--- src/rtl/calc2_port_responder.sv ---
// calc2 device-side responder: captures two-cycle requests, evaluates
// add/sub/shl/shr and returns the result after a fixed pipeline latency.
module calc2_port_responder #(
    parameter int unsigned LATENCY   = 3,
    parameter bit          TAG_CHECK = 1'b1
) (
    input  logic        c_clk,
    input  logic        reset,
    input  logic [3:0]  req_cmd_in,
    input  logic [31:0] req_data_in,
    input  logic [1:0]  req_tag_in,
    output logic [1:0]  out_resp,
    output logic [31:0] out_data,
    output logic [1:0]  out_tag,
    output logic        busy
);

    typedef enum logic {
        IDLE = 1'b0,
        OP2  = 1'b1
    } state_t;

    localparam logic [1:0] RESP_NONE = 2'd0;
    localparam logic [1:0] RESP_OK   = 2'd1;
    localparam logic [1:0] RESP_ERR  = 2'd2;

    state_t state_q, state_d;
    logic   capture, push;

    logic [3:0]  cap_cmd;
    logic [31:0] cap_op1;
    logic [1:0]  cap_tag;

    logic [3:0]  pending;
    logic [3:0]  clr_mask, set_mask;
    logic        tag_err;

    logic [32:0] sum;
    logic [1:0]  res_resp, fin_resp;
    logic [31:0] res_data, fin_data;

    logic [LATENCY-1:0] st_valid;
    // st_own marks responses whose request set a pending bit; only those may clear it
    logic [LATENCY-1:0] st_own;
    logic [1:0]         st_resp [LATENCY];
    logic [31:0]        st_data [LATENCY];
    logic [1:0]         st_tag  [LATENCY];

    always_comb begin
        state_d = state_q;
        capture = 1'b0;
        push    = 1'b0;
        case (state_q)
            IDLE: begin
                if (req_cmd_in != 4'd0) begin
                    capture = 1'b1;
                    state_d = OP2;
                end
            end
            OP2: begin
                push    = 1'b1;
                state_d = IDLE;
            end
        endcase
    end

    always_comb begin
        sum      = {1'b0, cap_op1} + {1'b0, req_data_in};
        res_resp = RESP_ERR;
        res_data = 32'd0;
        case (cap_cmd)
            4'd1: begin
                if (!sum[32]) begin
                    res_resp = RESP_OK;
                    res_data = sum[31:0];
                end
            end
            4'd2: begin
                if (req_data_in <= cap_op1) begin
                    res_resp = RESP_OK;
                    res_data = cap_op1 - req_data_in;
                end
            end
            4'd5: begin
                res_resp = RESP_OK;
                res_data = cap_op1 << req_data_in[4:0];
            end
            4'd6: begin
                res_resp = RESP_OK;
                res_data = cap_op1 >> req_data_in[4:0];
            end
            default: begin
                res_resp = RESP_ERR;
                res_data = 32'd0;
            end
        endcase
    end

    // A tag being presented on this same edge is already free for reuse.
    always_comb begin
        clr_mask = (st_valid[LATENCY-1] && st_own[LATENCY-1]) ?
                   (4'b0001 << st_tag[LATENCY-1]) : 4'b0000;
        tag_err  = TAG_CHECK && pending[cap_tag] && !clr_mask[cap_tag];
        set_mask = (push && !tag_err) ? (4'b0001 << cap_tag) : 4'b0000;
        fin_resp = tag_err ? RESP_ERR : res_resp;
        fin_data = tag_err ? 32'd0 : res_data;
    end

    always_ff @(posedge c_clk or posedge reset) begin
        if (reset) begin
            state_q  <= IDLE;
            cap_cmd  <= 4'd0;
            cap_op1  <= 32'd0;
            cap_tag  <= 2'd0;
            pending  <= 4'd0;
            st_valid <= '0;
            st_own   <= '0;
            for (int i = 0; i < LATENCY; i++) begin
                st_resp[i] <= RESP_NONE;
                st_data[i] <= 32'd0;
                st_tag[i]  <= 2'd0;
            end
            out_resp <= RESP_NONE;
            out_data <= 32'd0;
            out_tag  <= 2'd0;
        end else begin
            state_q <= state_d;
            if (capture) begin
                cap_cmd <= req_cmd_in;
                cap_op1 <= req_data_in;
                cap_tag <= req_tag_in;
            end
            pending <= (pending & ~clr_mask) | set_mask;

            for (int i = LATENCY - 1; i > 0; i--) begin
                st_valid[i] <= st_valid[i-1];
                st_own[i]   <= st_own[i-1];
                st_resp[i]  <= st_resp[i-1];
                st_data[i]  <= st_data[i-1];
                st_tag[i]   <= st_tag[i-1];
            end
            st_valid[0] <= push;
            st_own[0]   <= push && !tag_err;
            st_resp[0]  <= push ? fin_resp : RESP_NONE;
            st_data[0]  <= push ? fin_data : 32'd0;
            st_tag[0]   <= push ? cap_tag : 2'd0;

            out_resp <= st_valid[LATENCY-1] ? st_resp[LATENCY-1] : RESP_NONE;
            out_data <= (st_valid[LATENCY-1] && st_resp[LATENCY-1] == RESP_OK) ?
                        st_data[LATENCY-1] : 32'd0;
            out_tag  <= st_valid[LATENCY-1] ? st_tag[LATENCY-1] : 2'd0;
        end
    end

    assign busy = |st_valid;

endmodule

--- config.mk ---
export PLATFORM = asap7
export DESIGN_NAME = calc2_port_responder
export DESIGN_NICKNAME = d
export VERILOG_FILES = /design/src/rtl/calc2_port_responder.sv
export SDC_FILE = /design/constraint.sdc
export NUM_CORES = 1
export LEC_CHECK = 0
export BUFFER_PORTS_ARGS = -buffer_cell BUFx4_ASAP7_75t_R
export CORE_ASPECT_RATIO = 1.2
export CORE_MARGIN = 1.2
export CORE_UTILIZATION = 63
export CORNER = WC
export DETAILED_ROUTE_END_ITERATION = 6
export PLACE_DENSITY = 0.89
export SETUP_SLACK_MARGIN = 5.0
export SLEW_MARGIN = 25
export SYNTH_ARGS = -nofsm -noshare
export SYNTH_HDL_FRONTEND = slang
export SYNTH_SLANG_ARGS = --single-unit
export TNS_END_PERCENT = 20
--- constraint.sdc ---
# times in ps, capacitances in fF
create_clock -name c_clk -period 1224 [get_ports c_clk]
set_clock_uncertainty 10 [all_clocks]
set_input_delay 61.2 -clock c_clk [delete_from_list [all_inputs] [get_ports c_clk]]
set_output_delay 61.2 -clock c_clk [all_outputs]
set_load 1 [all_outputs]
==> impl_metrics.env, run 1 <==
export IMPL_wl_per_cell_um=2.31
export IMPL_detail_route_iter0_violations=562
export IMPL_wl_m3_um=2610
export IMPL_place_gp_congestion=0.610
export IMPL_synthFlopType="DFFASRHQNx1"
export IMPL_grt_setup_unrepaired="no"
export IMPL_finalHoldViolations=0
export IMPL_core_um2=338
export IMPL_period_minus_slack_ps=884
export IMPL_synth_seq_cells=193
export IMPL_max_freq_mhz=1130
export IMPL_cts_root_buf="BUFx4"
export IMPL_yosysSeqAreaShare=0.336
export IMPL_cp_start_kind="flop"
export IMPL_m2Wirelength_um=1410
export IMPL_layout_common_cells="193 x DFFASRHQNx1, 193 x TIEHIx1, 170 x INVx1, 170 x AO21x1, 158 x OA21x2"
export IMPL_drc_errors=0
export IMPL_slew_headroom=0.275
export IMPL_drv_slew=0
export IMPL_required_ps=1315
export IMPL_synth_avg_cell_area_um2=0.129
export IMPL_cp_max_fo=16
export IMPL_htree_levels=4
export IMPL_yosys_area_share_simple=0.193
export IMPL_dieArea_um2=441
export IMPL_num_rows=74
export IMPL_max_vdd_ir_drop_mv=0.930
export IMPL_cts_tree="done"
export IMPL_fillCellCount=1639
export IMPL_min_path_type="in2reg"
export IMPL_totalPowerFinal_mw=0.589
export IMPL_vias=16600
export IMPL_cts_setup_buffers=0
export IMPL_area_growth_pct=12.3
export IMPL_cts_resized_gates=0
export IMPL_die_y_um=22.8
export IMPL_die_w_um=19.4
export IMPL_routed_via_density=7.93
export IMPL_grt_use_total=0.133
export IMPL_maxCapViolations=0
export IMPL_ioPinCount=77
export IMPL_synth_compound_area_frac=0.310
export IMPL_port_buffers=76
export IMPL_grt_pass1_vias=14900
export IMPL_drive_gt1_frac=0.447
export IMPL_synth_xor_area_frac=0.0555
export IMPL_overflow=0
export IMPL_clk_pin_slew_ps=32
export IMPL_cts_buffer_depth=2
export IMPL_cp_data_arrival_time_ps=974
export IMPL_wl_um=4860
export IMPL_critical_path_class="reg2reg"
export IMPL_synth_comb_area_leader="compound AO/OA/AOI/OAI gates"
export IMPL_crit_path_end_kind="flop"
export IMPL_antennaDiodeCount=0
export IMPL_power_leakage_nw=2480
export IMPL_grt_max_degree=97
export IMPL_yosys_warnings=1
export IMPL_async_reset_ff_frac=1.00
export IMPL_start_util=0.645
export IMPL_clock_latency_ps=134
export IMPL_hpwlAfterDp_um=3590
export IMPL_ant_nets=0
export IMPL_cts_sinks=193
export IMPL_status="completed"
export IMPL_layout_nets=1980
export IMPL_synth_fa_ha_area_frac=0.0229
export IMPL_p_per_area_nw_per_um2=2410
export IMPL_syn_area_um2=218
export IMPL_synthCells=1685
export IMPL_cts_buffers_inserted=17
export IMPL_fin_tns_setup_ps=0
export IMPL_top_layer="M5"
export IMPL_grt_first_pass_wirelength_um=7500
export IMPL_worst_pin_slew_ps=232
export IMPL_whs_ps=8.22
export IMPL_synthDistinctLibCells=46
export IMPL_dr_pass1_iters=6
export IMPL_final_util=0.725
export IMPL_holdBufCountCts=69
export IMPL_fin_crit_sh=0.722
export IMPL_routed_wl_m4_um=662
export IMPL_setup_viol=0
## path summary, 6_finish.rpt
| kind | start | end | slack (ps) | cells after the start |
|---|---|---|---|---|
| hold reg to reg | st_data[50]$_DFF_PP0_ | st_data[18]$_DFF_PP0_ | 48 | 1 |
| setup reg to reg | cap_op1[0]$_DFFE_PP0P_ | st_data[91]$_DFF_PP0_ | 340 | 13 |
| setup / recovery | cap_op1[0]$_DFFE_PP0P_ | st_data[91]$_DFF_PP0_ | 340 | 13 |
| max in group asynchronous | reset | cap_op1[14]$_DFFE_PP0P_ | 902 | 9 |
| min in group asynchronous | reset | out_data[14]$_DFF_PP0_ | 24 | 5 |
| hold / removal | req_data_in[1] | cap_op1[1]$_DFFE_PP0P_ | 8 | 2 |
## sequential cells by signal, summed over array words and instances (netlist names)
register / cells
cap_cmd: 4
cap_op1: 32
cap_tag: 2
out_data: 32
out_resp: 2
out_tag: 2
pending: 4
st_data: 96
st_own: 3
st_resp: 6
st_tag: 6
st_valid: 3
state_q: 1
## kinds of logic after synthesis
family          after synthesis
compound gates              606
xor+xnor                     75
fa+ha+maj                    37
buf+inv                     309
flops                       193
other cells                   1
simple gates                464
## cell usage after synthesis, drive strengths merged, types with 10 or more instances
| cell | instances | area share |
|---|---|---|
| OAI21 | 29 | 0.016 |
| OR3 | 46 | 0.018 |
| XNOR2 | 48 | 0.036 |
| MAJ | 35 | 0.021 |
| AO22 | 19 | 0.012 |
| AND3 | 28 | 0.011 |
| OA211 | 106 | 0.057 |
| AND2 | 114 | 0.046 |
| BUF | 133 | 0.048 |
| DFFASRHQN | 193 | 0.34 |
| AOI21 | 16 | 0.0086 |
| AO21 | 172 | 0.069 |
| INV | 176 | 0.035 |
| OA21 | 158 | 0.074 |
| NAND2 | 42 | 0.017 |
| NOR2 | 65 | 0.026 |
| OA22 | 32 | 0.021 |
| AO32 | 12 | 0.0064 |
| NOR3 | 10 | 0.0074 |
| AO221 | 25 | 0.017 |
| OR4 | 25 | 0.012 |
| XOR2 | 27 | 0.020 |
| OR2 | 122 | 0.049 |
## critical path, stage by stage, from the launching register on
cell         delay, ps
DFFASRHQNx1        138
AND2x4              55
FAx1                45
INVx1               32
MAJx2               49
MAJx2               54
OAI21x1             33
AO21x1              60
AO21x1             114
BUFx2              106
AND2x2              66
NAND2x1             23
OAI21x1             16
AO211x2             42
## area by class of cell
| type | count | area (um2) | share of cell area |
|---|---|---|---|
| Multi-Input combinational cell | 1182 | 127 | 0.517 |
| Clock buffer | 17 | 3.37 | 0.0138 |
| Tie cell | 193 | 8.44 | 0.0345 |
| Clock inverter | 15 | 4.27 | 0.0174 |
| Inverter | 176 | 7.83 | 0.0320 |
| Tap cell | 148 | 4.32 | 0.0176 |
| Timing Repair Buffer | 175 | 16.8 | 0.0686 |
| Sequential cell | 193 | 73.2 | 0.299 |
## report_power, final
| group | switching [mW] | internal (mW) | leakage, nW | total (mW) |
|---|---|---|---|---|
| combinational | 0.150 | 0.163 | 1980 | 0.315 |
| sequential | 0.0270 | 0.120 | 391 | 0.147 |
| clock | 0.0704 | 0.0567 | 118 | 0.127 |
| total | 0.247 | 0.339 | 2480 | 0.589 |
## layer usage
metal  vias up  global-route usage
M5           0              0.0381
M6           0                   0
M4         160              0.0358
M3        1369               0.296
M2        8966               0.273
M1        6149                   -
M7           -                   0
## metrics by stage
step / cells / area, um2 / worst slack (ps)
after global routing: 2099 / 245 / 333
after global placement: 1983 / 229 / 320
final: 2099 / 245 / 340
after floorplan: 1877 / 226 / 222
after detailed placement: 1985 / 230 / 321
after CTS: 2086 / 242 / 361
Power figures use the tool's default switching activity.
==> inputs of run 2 (changes only) <==
--- a/config.mk
+++ b/config.mk
@@ -5,6 +5,7 @@
 export SDC_FILE = /design/constraint.sdc
 export NUM_CORES = 1
 export LEC_CHECK = 0
+export ABC_AREA = 1
 export BUFFER_PORTS_ARGS = -buffer_cell BUFx4_ASAP7_75t_R
 export CORE_ASPECT_RATIO = 1.2
 export CORE_MARGIN = 1.2
==> constraint.sdc (replaced) <==
# times in ps, capacitances in fF
create_clock -name c_clk -period 920 [get_ports c_clk]
set_clock_uncertainty 10 [all_clocks]
set_input_delay 46 -clock c_clk [delete_from_list [all_inputs] [get_ports c_clk]]
set_output_delay 46 -clock c_clk [all_outputs]
set_load 1 [all_outputs]
==> run 2 against run 1 <==
Against the previous run: area after synthesis increased by 18%; global-route usage up 0.99 points; final area rose by 17%; first-iteration DRC count down 3.7%; via count grew 16%; power rose by 54%; clock power grew 61%; critical endpoint is now st_data[93]$_DFF_PP0_.
==> impl_metrics.env, run 2 <==
export IMPL_status="completed"
export IMPL_clk_pin_slew_ps=23
export IMPL_grt_use_total=0.142
export IMPL_timing_rr_end="st_data[93]$_DFF_PP0_"
export IMPL_slew_headroom=0.274
export IMPL_period_minus_slack_ps=748
export IMPL_path_delay_family="buffers and inverters"
export IMPL_cts_buffers_inserted=17
export IMPL_synthCells=2177
export IMPL_crit_path_top_delay_cell="DFFASRHQNx1"
export IMPL_fin_crit_sh=0.813
export IMPL_routed_via_density=7.39
export IMPL_synth_xor_area_frac=0.0536
export IMPL_detail_route_iter0_violations=541
export IMPL_ioPinCount=77
export IMPL_r2r_cells=13
export IMPL_cts_root_buf="BUFx8"
export IMPL_num_rows=81
export IMPL_layout_nets=2486
export IMPL_reg_top3="st_data x96, cap_op1 x32, out_data x32"
export IMPL_cts_setup_buffers=0
export IMPL_core_um2=403
export IMPL_syn_area_um2=258
export IMPL_cp_depth=13
export IMPL_overflow=0
export IMPL_htree_levels=4
export IMPL_synth_fa_ha_area_frac=0.00464
export IMPL_synth_comb_area_leader="compound AO/OA/AOI/OAI gates"
export IMPL_wl_per_cell_um=2.33
export IMPL_clock_latency_ps=120
export IMPL_yosysSeqAreaShare=0.284
export IMPL_maxCapViolations=0
export IMPL_totalPowerFinal_mw=0.910
export IMPL_setup_viol=0
export IMPL_mostFrequentLayoutCell="INVx1"
export IMPL_grt_pass1_vias=18000
export IMPL_grt_setup_unrepaired="no"
export IMPL_finalHoldViolations=0
export IMPL_vias=19300
export IMPL_cts_buffer_depth=2
export IMPL_crit_path_end_kind="flop"
export IMPL_layout_common_cells="341 x INVx1, 276 x AOI21x1, 274 x NAND2x1"
export IMPL_cts_tree="done"
export IMPL_cp_data_arrival_time_ps=818
export IMPL_path_cells="INVx1 > FAx1 > INVx1 > OAI21x1 > AOI21x1 > NAND2x2 > NAND2x2 > NAND2x2 > AO21x2 > NAND2x2 > INVx3 > OAI21x1 > AOI21x1"
export IMPL_antennaDiodeCount=0
export IMPL_synth_avg_cell_area_um2=0.118
export IMPL_synthTopCellsByArea="DFFASRHQNx1 28%, AOI21x1 12%, NAND2x1 9.3%"
export IMPL_yosys_area_top_type_share=0.284
export IMPL_drv_slew=0
export IMPL_synthFlopType="DFFASRHQNx1"
export IMPL_max_vdd_ir_drop_mv=1.97
export IMPL_cp_slowest_stage_delay_ps=143
export IMPL_synthDistinctLibCells=43
export IMPL_ant_nets=0
export IMPL_dr_pass1_iters=4
export IMPL_ff2ff_setup_slack_ps=172
export IMPL_async_reset_ff_frac=1.00
export IMPL_grt_max_degree=92
export IMPL_port_buffers=76
export IMPL_start_util=0.640
export IMPL_place_gp_congestion=0.662
export IMPL_critical_path_class="reg2reg"
export IMPL_die_w_um=20.9
export IMPL_p_per_area_nw_per_um2=3180
export IMPL_max_freq_mhz=1340
export IMPL_r2r_start="cap_op1[1]$_DFFE_PP0P_"
export IMPL_synth_compound_area_frac=0.285
export IMPL_power_leakage_nw=2810
export IMPL_synth_top_cell_by_area="DFFASRHQNx1"
export IMPL_min_path_type="in2async"
export IMPL_yosysMostFrequentCell="INVx1"
export IMPL_grt_first_pass_wirelength_um=9260
export IMPL_ys_top_cells_by_count="344 x INVx1, 276 x AOI21x1, 274 x NAND2x1"
export IMPL_dieArea_um2=512
export IMPL_die_y_um=24.6
export IMPL_drive_gt1_frac=0.189
export IMPL_area_growth_pct=11.1
export IMPL_yosys_warnings=1
export IMPL_cp_start_kind="flop"
export IMPL_wl_um=6110
export IMPL_largest_register_ffs=96
export IMPL_cp_max_fo=29
export IMPL_worst_pin_slew_ps=232
export IMPL_yosys_area_share_simple=0.272
export IMPL_fin_tns_setup_ps=0
export IMPL_max_flop_register="st_data"
export IMPL_drc_errors=0
export IMPL_synth_seq_cells=193
export IMPL_whs_ps=2.85
export IMPL_required_ps=990
export IMPL_hpwlAfterDp_um=4780
export IMPL_cts_sinks=193
export IMPL_path_buf_inv=3
export IMPL_worst_path_most_repeated_cell="NAND2x2"
==> run 2: per-layer routing <==
metal | track usage | up-vias | wire length [um]
M1 | - | 7221 | -
M2 | 0.284 | 10500 | 1690
M3 | 0.327 | 1434 | 3420
M4 | 0.0287 | 177 | 727
M5 | 0.0466 | 2 | 269
M6 | 0.000121 | 2 | 0
M7 | 0.00119 | - | 5
==> run 2: through the flow <==
stage | instances | cell area [um2] | utilization | setup WS, ps
finish | 2619 | 286 | 0.711 | 172
global route | 2619 | 286 | 0.711 | 145
CTS | 2609 | 284 | 0.704 | 174
detailed placement | 2509 | 270 | 0.671 | 183
global placement | 2509 | 270 | 0.671 | 194
floorplan | 2369 | 266 | - | 296
==> run 2: worst max-delay path by stage <==
stage	startpoint	endpoint	slack [ps]
after floorplan	cap_op1[1]$_DFFE_PP0P_	st_data[67]$_DFF_PP0_	296
after global placement	req_data_in[2]	st_data[90]$_DFF_PP0_	194
after detailed placement	cap_op1[1]$_DFFE_PP0P_	st_data[82]$_DFF_PP0_	183
after CTS	cap_op1[1]$_DFFE_PP0P_	st_data[79]$_DFF_PP0_	174
after global routing	cap_op1[1]$_DFFE_PP0P_	st_data[93]$_DFF_PP0_	145
final	cap_op1[1]$_DFFE_PP0P_	st_data[93]$_DFF_PP0_	172
==> run 2: area by class of cell <==
| class | instances | area [um2] |
|---|---|---|
| clock buffers | 20 | 5.76 |
| multi-input cells | 1511 | 159 |
| repair buffers | 170 | 16.9 |
| clock inverters | 12 | 2.71 |
| well taps | 162 | 4.72 |
| tie cells | 193 | 8.44 |
| flip-flops and latches | 193 | 73.2 |
| fillers | 1820 | 116 |
| inverters | 358 | 16.1 |
==> run 2: repair_timing <==
action                                  CTS  global route
endpoints found under the hold margin   123             0
endpoints found under the setup margin    0             0
gates resized for setup                   0             0
hold buffers                             68             0
==> run 2: where the power goes <==
| group | switching, mW | internal, mW | leakage, nW |
|---|---|---|---|
| clock | 0.0912 | 0.114 | 154 |
| combinational | 0.319 | 0.195 | 2270 |
| sequential | 0.0310 | 0.157 | 380 |
| total | 0.442 | 0.466 | 2810 |
==> run 2: worst reg2reg max path, stage by stage (launching register included) <==
cell and delay, ps:
DFFASRHQNx1 143, INVx1 79, FAx1 68, INVx1 35
OAI21x1 18, AOI21x1 38, NAND2x2 39, NAND2x2 24
NAND2x2 23, AO21x2 38, NAND2x2 24, INVx3 94
OAI21x1 54, AOI21x1 24
==> run 2: cell families (layout without fill, tap and decap cells) <==
group | Yosys count | after routing
and+or+nand+nor | 757 | 757
AOI/OAI and AO/OA | 660 | 660
buffers and inverters | 472 | 560
DFF | 193 | 193
xor gates and xnor gates | 86 | 86
adders and majority gates | 8 | 8
other | 1 | 193
==> inputs of run 3 (changes only) <==
==> constraint.sdc (replaced) <==
# times in ps, capacitances in fF
create_clock -name c_clk -period 690 [get_ports c_clk]
set_clock_uncertainty 10 [all_clocks]
set_input_delay 34.5 -clock c_clk [delete_from_list [all_inputs] [get_ports c_clk]]
set_output_delay 34.5 -clock c_clk [all_outputs]
set_load 1 [all_outputs]
==> run 3 against run 2 <==
Against the previous run: first-iteration DRC count decreased by 18%; power increased by 33%; fmax increased by 13%; wire length decreased by 0.18%; global-route usage increased by 0.15 points; critical endpoint is now st_data[95]$_DFF_PP0_.
==> impl_metrics.env, run 3 (synthesized netlist as in run 2, its figures left out) <==
export IMPL_status="completed"
export IMPL_cp_max_fo=13
export IMPL_seq_power_share=0.198
export IMPL_maxCapViolations=0
export IMPL_die_y_um=24.6
export IMPL_cts_root_buf="BUFx8"
export IMPL_slew_headroom=0.122
export IMPL_grt_first_pass_wirelength_um=9370
export IMPL_switchingPower_mw=0.587
export IMPL_clk_pin_slew_ps=22
export IMPL_period_minus_slack_ps=664
export IMPL_htree_levels=4
export IMPL_ioPinCount=77
export IMPL_routed_via_density=7.33
export IMPL_vias=19500
export IMPL_cp_data_arrival_time_ps=734
export IMPL_required_ps=760
export IMPL_min_path_type="in2reg"
export IMPL_crit_path_end_kind="flop"
export IMPL_antennaDiodeCount=0
export IMPL_layout_common_cells="341 x INVx1, 276 x AOI21x1, 274 x NAND2x1"
export IMPL_intPower_mw=0.620
export IMPL_die_w_um=20.9
export IMPL_drive_gt1_frac=0.202
export IMPL_grt_pass1_vias=18200
export IMPL_max_vdd_ir_drop_mv=2.60
export IMPL_start_util=0.640
export IMPL_cts_buffers_inserted=17
export IMPL_setup_viol=0
export IMPL_num_rows=81
export IMPL_ant_nets=0
export IMPL_comb_power_share=0.584
export IMPL_final_util=0.718
export IMPL_dieArea_um2=512
export IMPL_core_um2=403
export IMPL_hpwlAfterDp_um=4900
export IMPL_finalHoldViolations=0
export IMPL_grt_setup_unrepaired="no"
export IMPL_dr_pass1_iters=4
export IMPL_fin_crit_sh=0.963
export IMPL_place_gp_congestion=0.679
export IMPL_overflow=0
export IMPL_grt_max_degree=91
export IMPL_p_per_area_nw_per_um2=4180
export IMPL_drv_slew=0
export IMPL_clock_latency_ps=125
export IMPL_finalWorstSetupSlack_ps=25.6
export IMPL_critical_path_class="reg2reg"
export IMPL_cp_start_kind="flop"
export IMPL_cts_tree="done"
export IMPL_mostFrequentLayoutCell="INVx1"
export IMPL_port_buffers=76
export IMPL_cts_sinks=193
export IMPL_largest_register_ffs=96
export IMPL_whs_ps=3.36
export IMPL_layout_nets=2528
export IMPL_area_growth_pct=12.2
export IMPL_drc_errors=0
export IMPL_totalPowerFinal_mw=1.21
export IMPL_max_flop_register="st_data"
export IMPL_wl_per_cell_um=2.29
export IMPL_reg_top3="st_data x96, cap_op1 x32, out_data x32"
export IMPL_pre_cts_slack_ps=-0.896
export IMPL_grt_use_total=0.144
export IMPL_p_clk_frac=0.218
export IMPL_detail_route_iter0_violations=442
export IMPL_max_freq_mhz=1510
export IMPL_power_leakage_nw=2850
export IMPL_wl_um=6100
export IMPL_cts_buffer_depth=2
export IMPL_p_sw_frac=0.485
export IMPL_worst_pin_slew_ps=281
## run 3: worst paths after layout
check	from	end	slack, ps	cells after the start
max	cap_op1[0]$_DFFE_PP0P_	st_data[95]$_DFF_PP0_	26	14
min	req_data_in[27]	cap_op1[27]$_DFFE_PP0P_	3	4
max reg2reg	cap_op1[0]$_DFFE_PP0P_	st_data[95]$_DFF_PP0_	26	14
min reg2reg	st_data[50]$_DFF_PP0_	st_data[18]$_DFF_PP0_	47	1
max in group asynchronous	reset	cap_op1[21]$_DFFE_PP0P_	460	7
min in group asynchronous	reset	pending[1]$_DFF_PP0_	10	5
## run 3: area by class of cell
type / instances / area [um2]
clock buffers: 18 / 5.51
clock inverters: 13 / 3.02
fillers: 1866 / 114
inverters: 358 / 16.2
multi-input cells: 1511 / 159
flip-flops and latches: 193 / 73.2
well taps: 162 / 4.72
tie cells: 193 / 8.44
repair buffers: 212 / 19.6
## run 3: through the flow
stage,area (um2),TNS (ps),instances
after floorplan,266,0,2369
after global placement,273,0,2540
after detailed placement,273,-0.896,2540
after CTS,287,0,2646
after global routing,289,0,2660
final,289,0,2660
## run 3: timing repair
item | CTS | global route
hold buffers | 75 | 4
gates resized for setup | 1 | 3
setup endpoints to repair | 23 | 29
setup buffers | 0 | 2
hold endpoints to repair | 125 | 11
pin swaps | 0 | 0
## run 3: per-layer routing
layer,track usage,up-vias,share of wire,wire length [um]
M5,0.0463,8,0.047,288
M2,0.283,10500,0.27,1670
M6,0,2,0.00098,6
M7,0,-,0,0
M3,0.331,1447,0.55,3360
M1,-,7303,-,-
M4,0.0350,222,0.13,771
## run 3: power by group through the flow
| stage | combinational [mW] | sequential [mW] | clock [mW] |
|---|---|---|---|
| 2_1_floorplan | 0.620 | 0.229 | 0 |
| 3_3_place_gp | 0.673 | 0.241 | 0 |
| 3_5_place_dp | 0.683 | 0.243 | 0 |
| 4_1_cts | 0.692 | 0.239 | 0.265 |
| 5_1_grt | 0.730 | 0.241 | 0.273 |
| 6_report | 0.706 | 0.240 | 0.263 |
## run 3: critical path, cell delays in order (launching register included)
cell and delay, ps:
DFFASRHQNx1 108, NAND2x1 43, INVx1 28, FAx1 47, INVx1 29, OAI21x1 43
NAND2x1 40, AOI21x1 34, OAI21x1 33, NAND2x2 30, NAND2x2 21, INVx3 45
BUFx6f 57, OAI21x1 27, AOI21x1 19
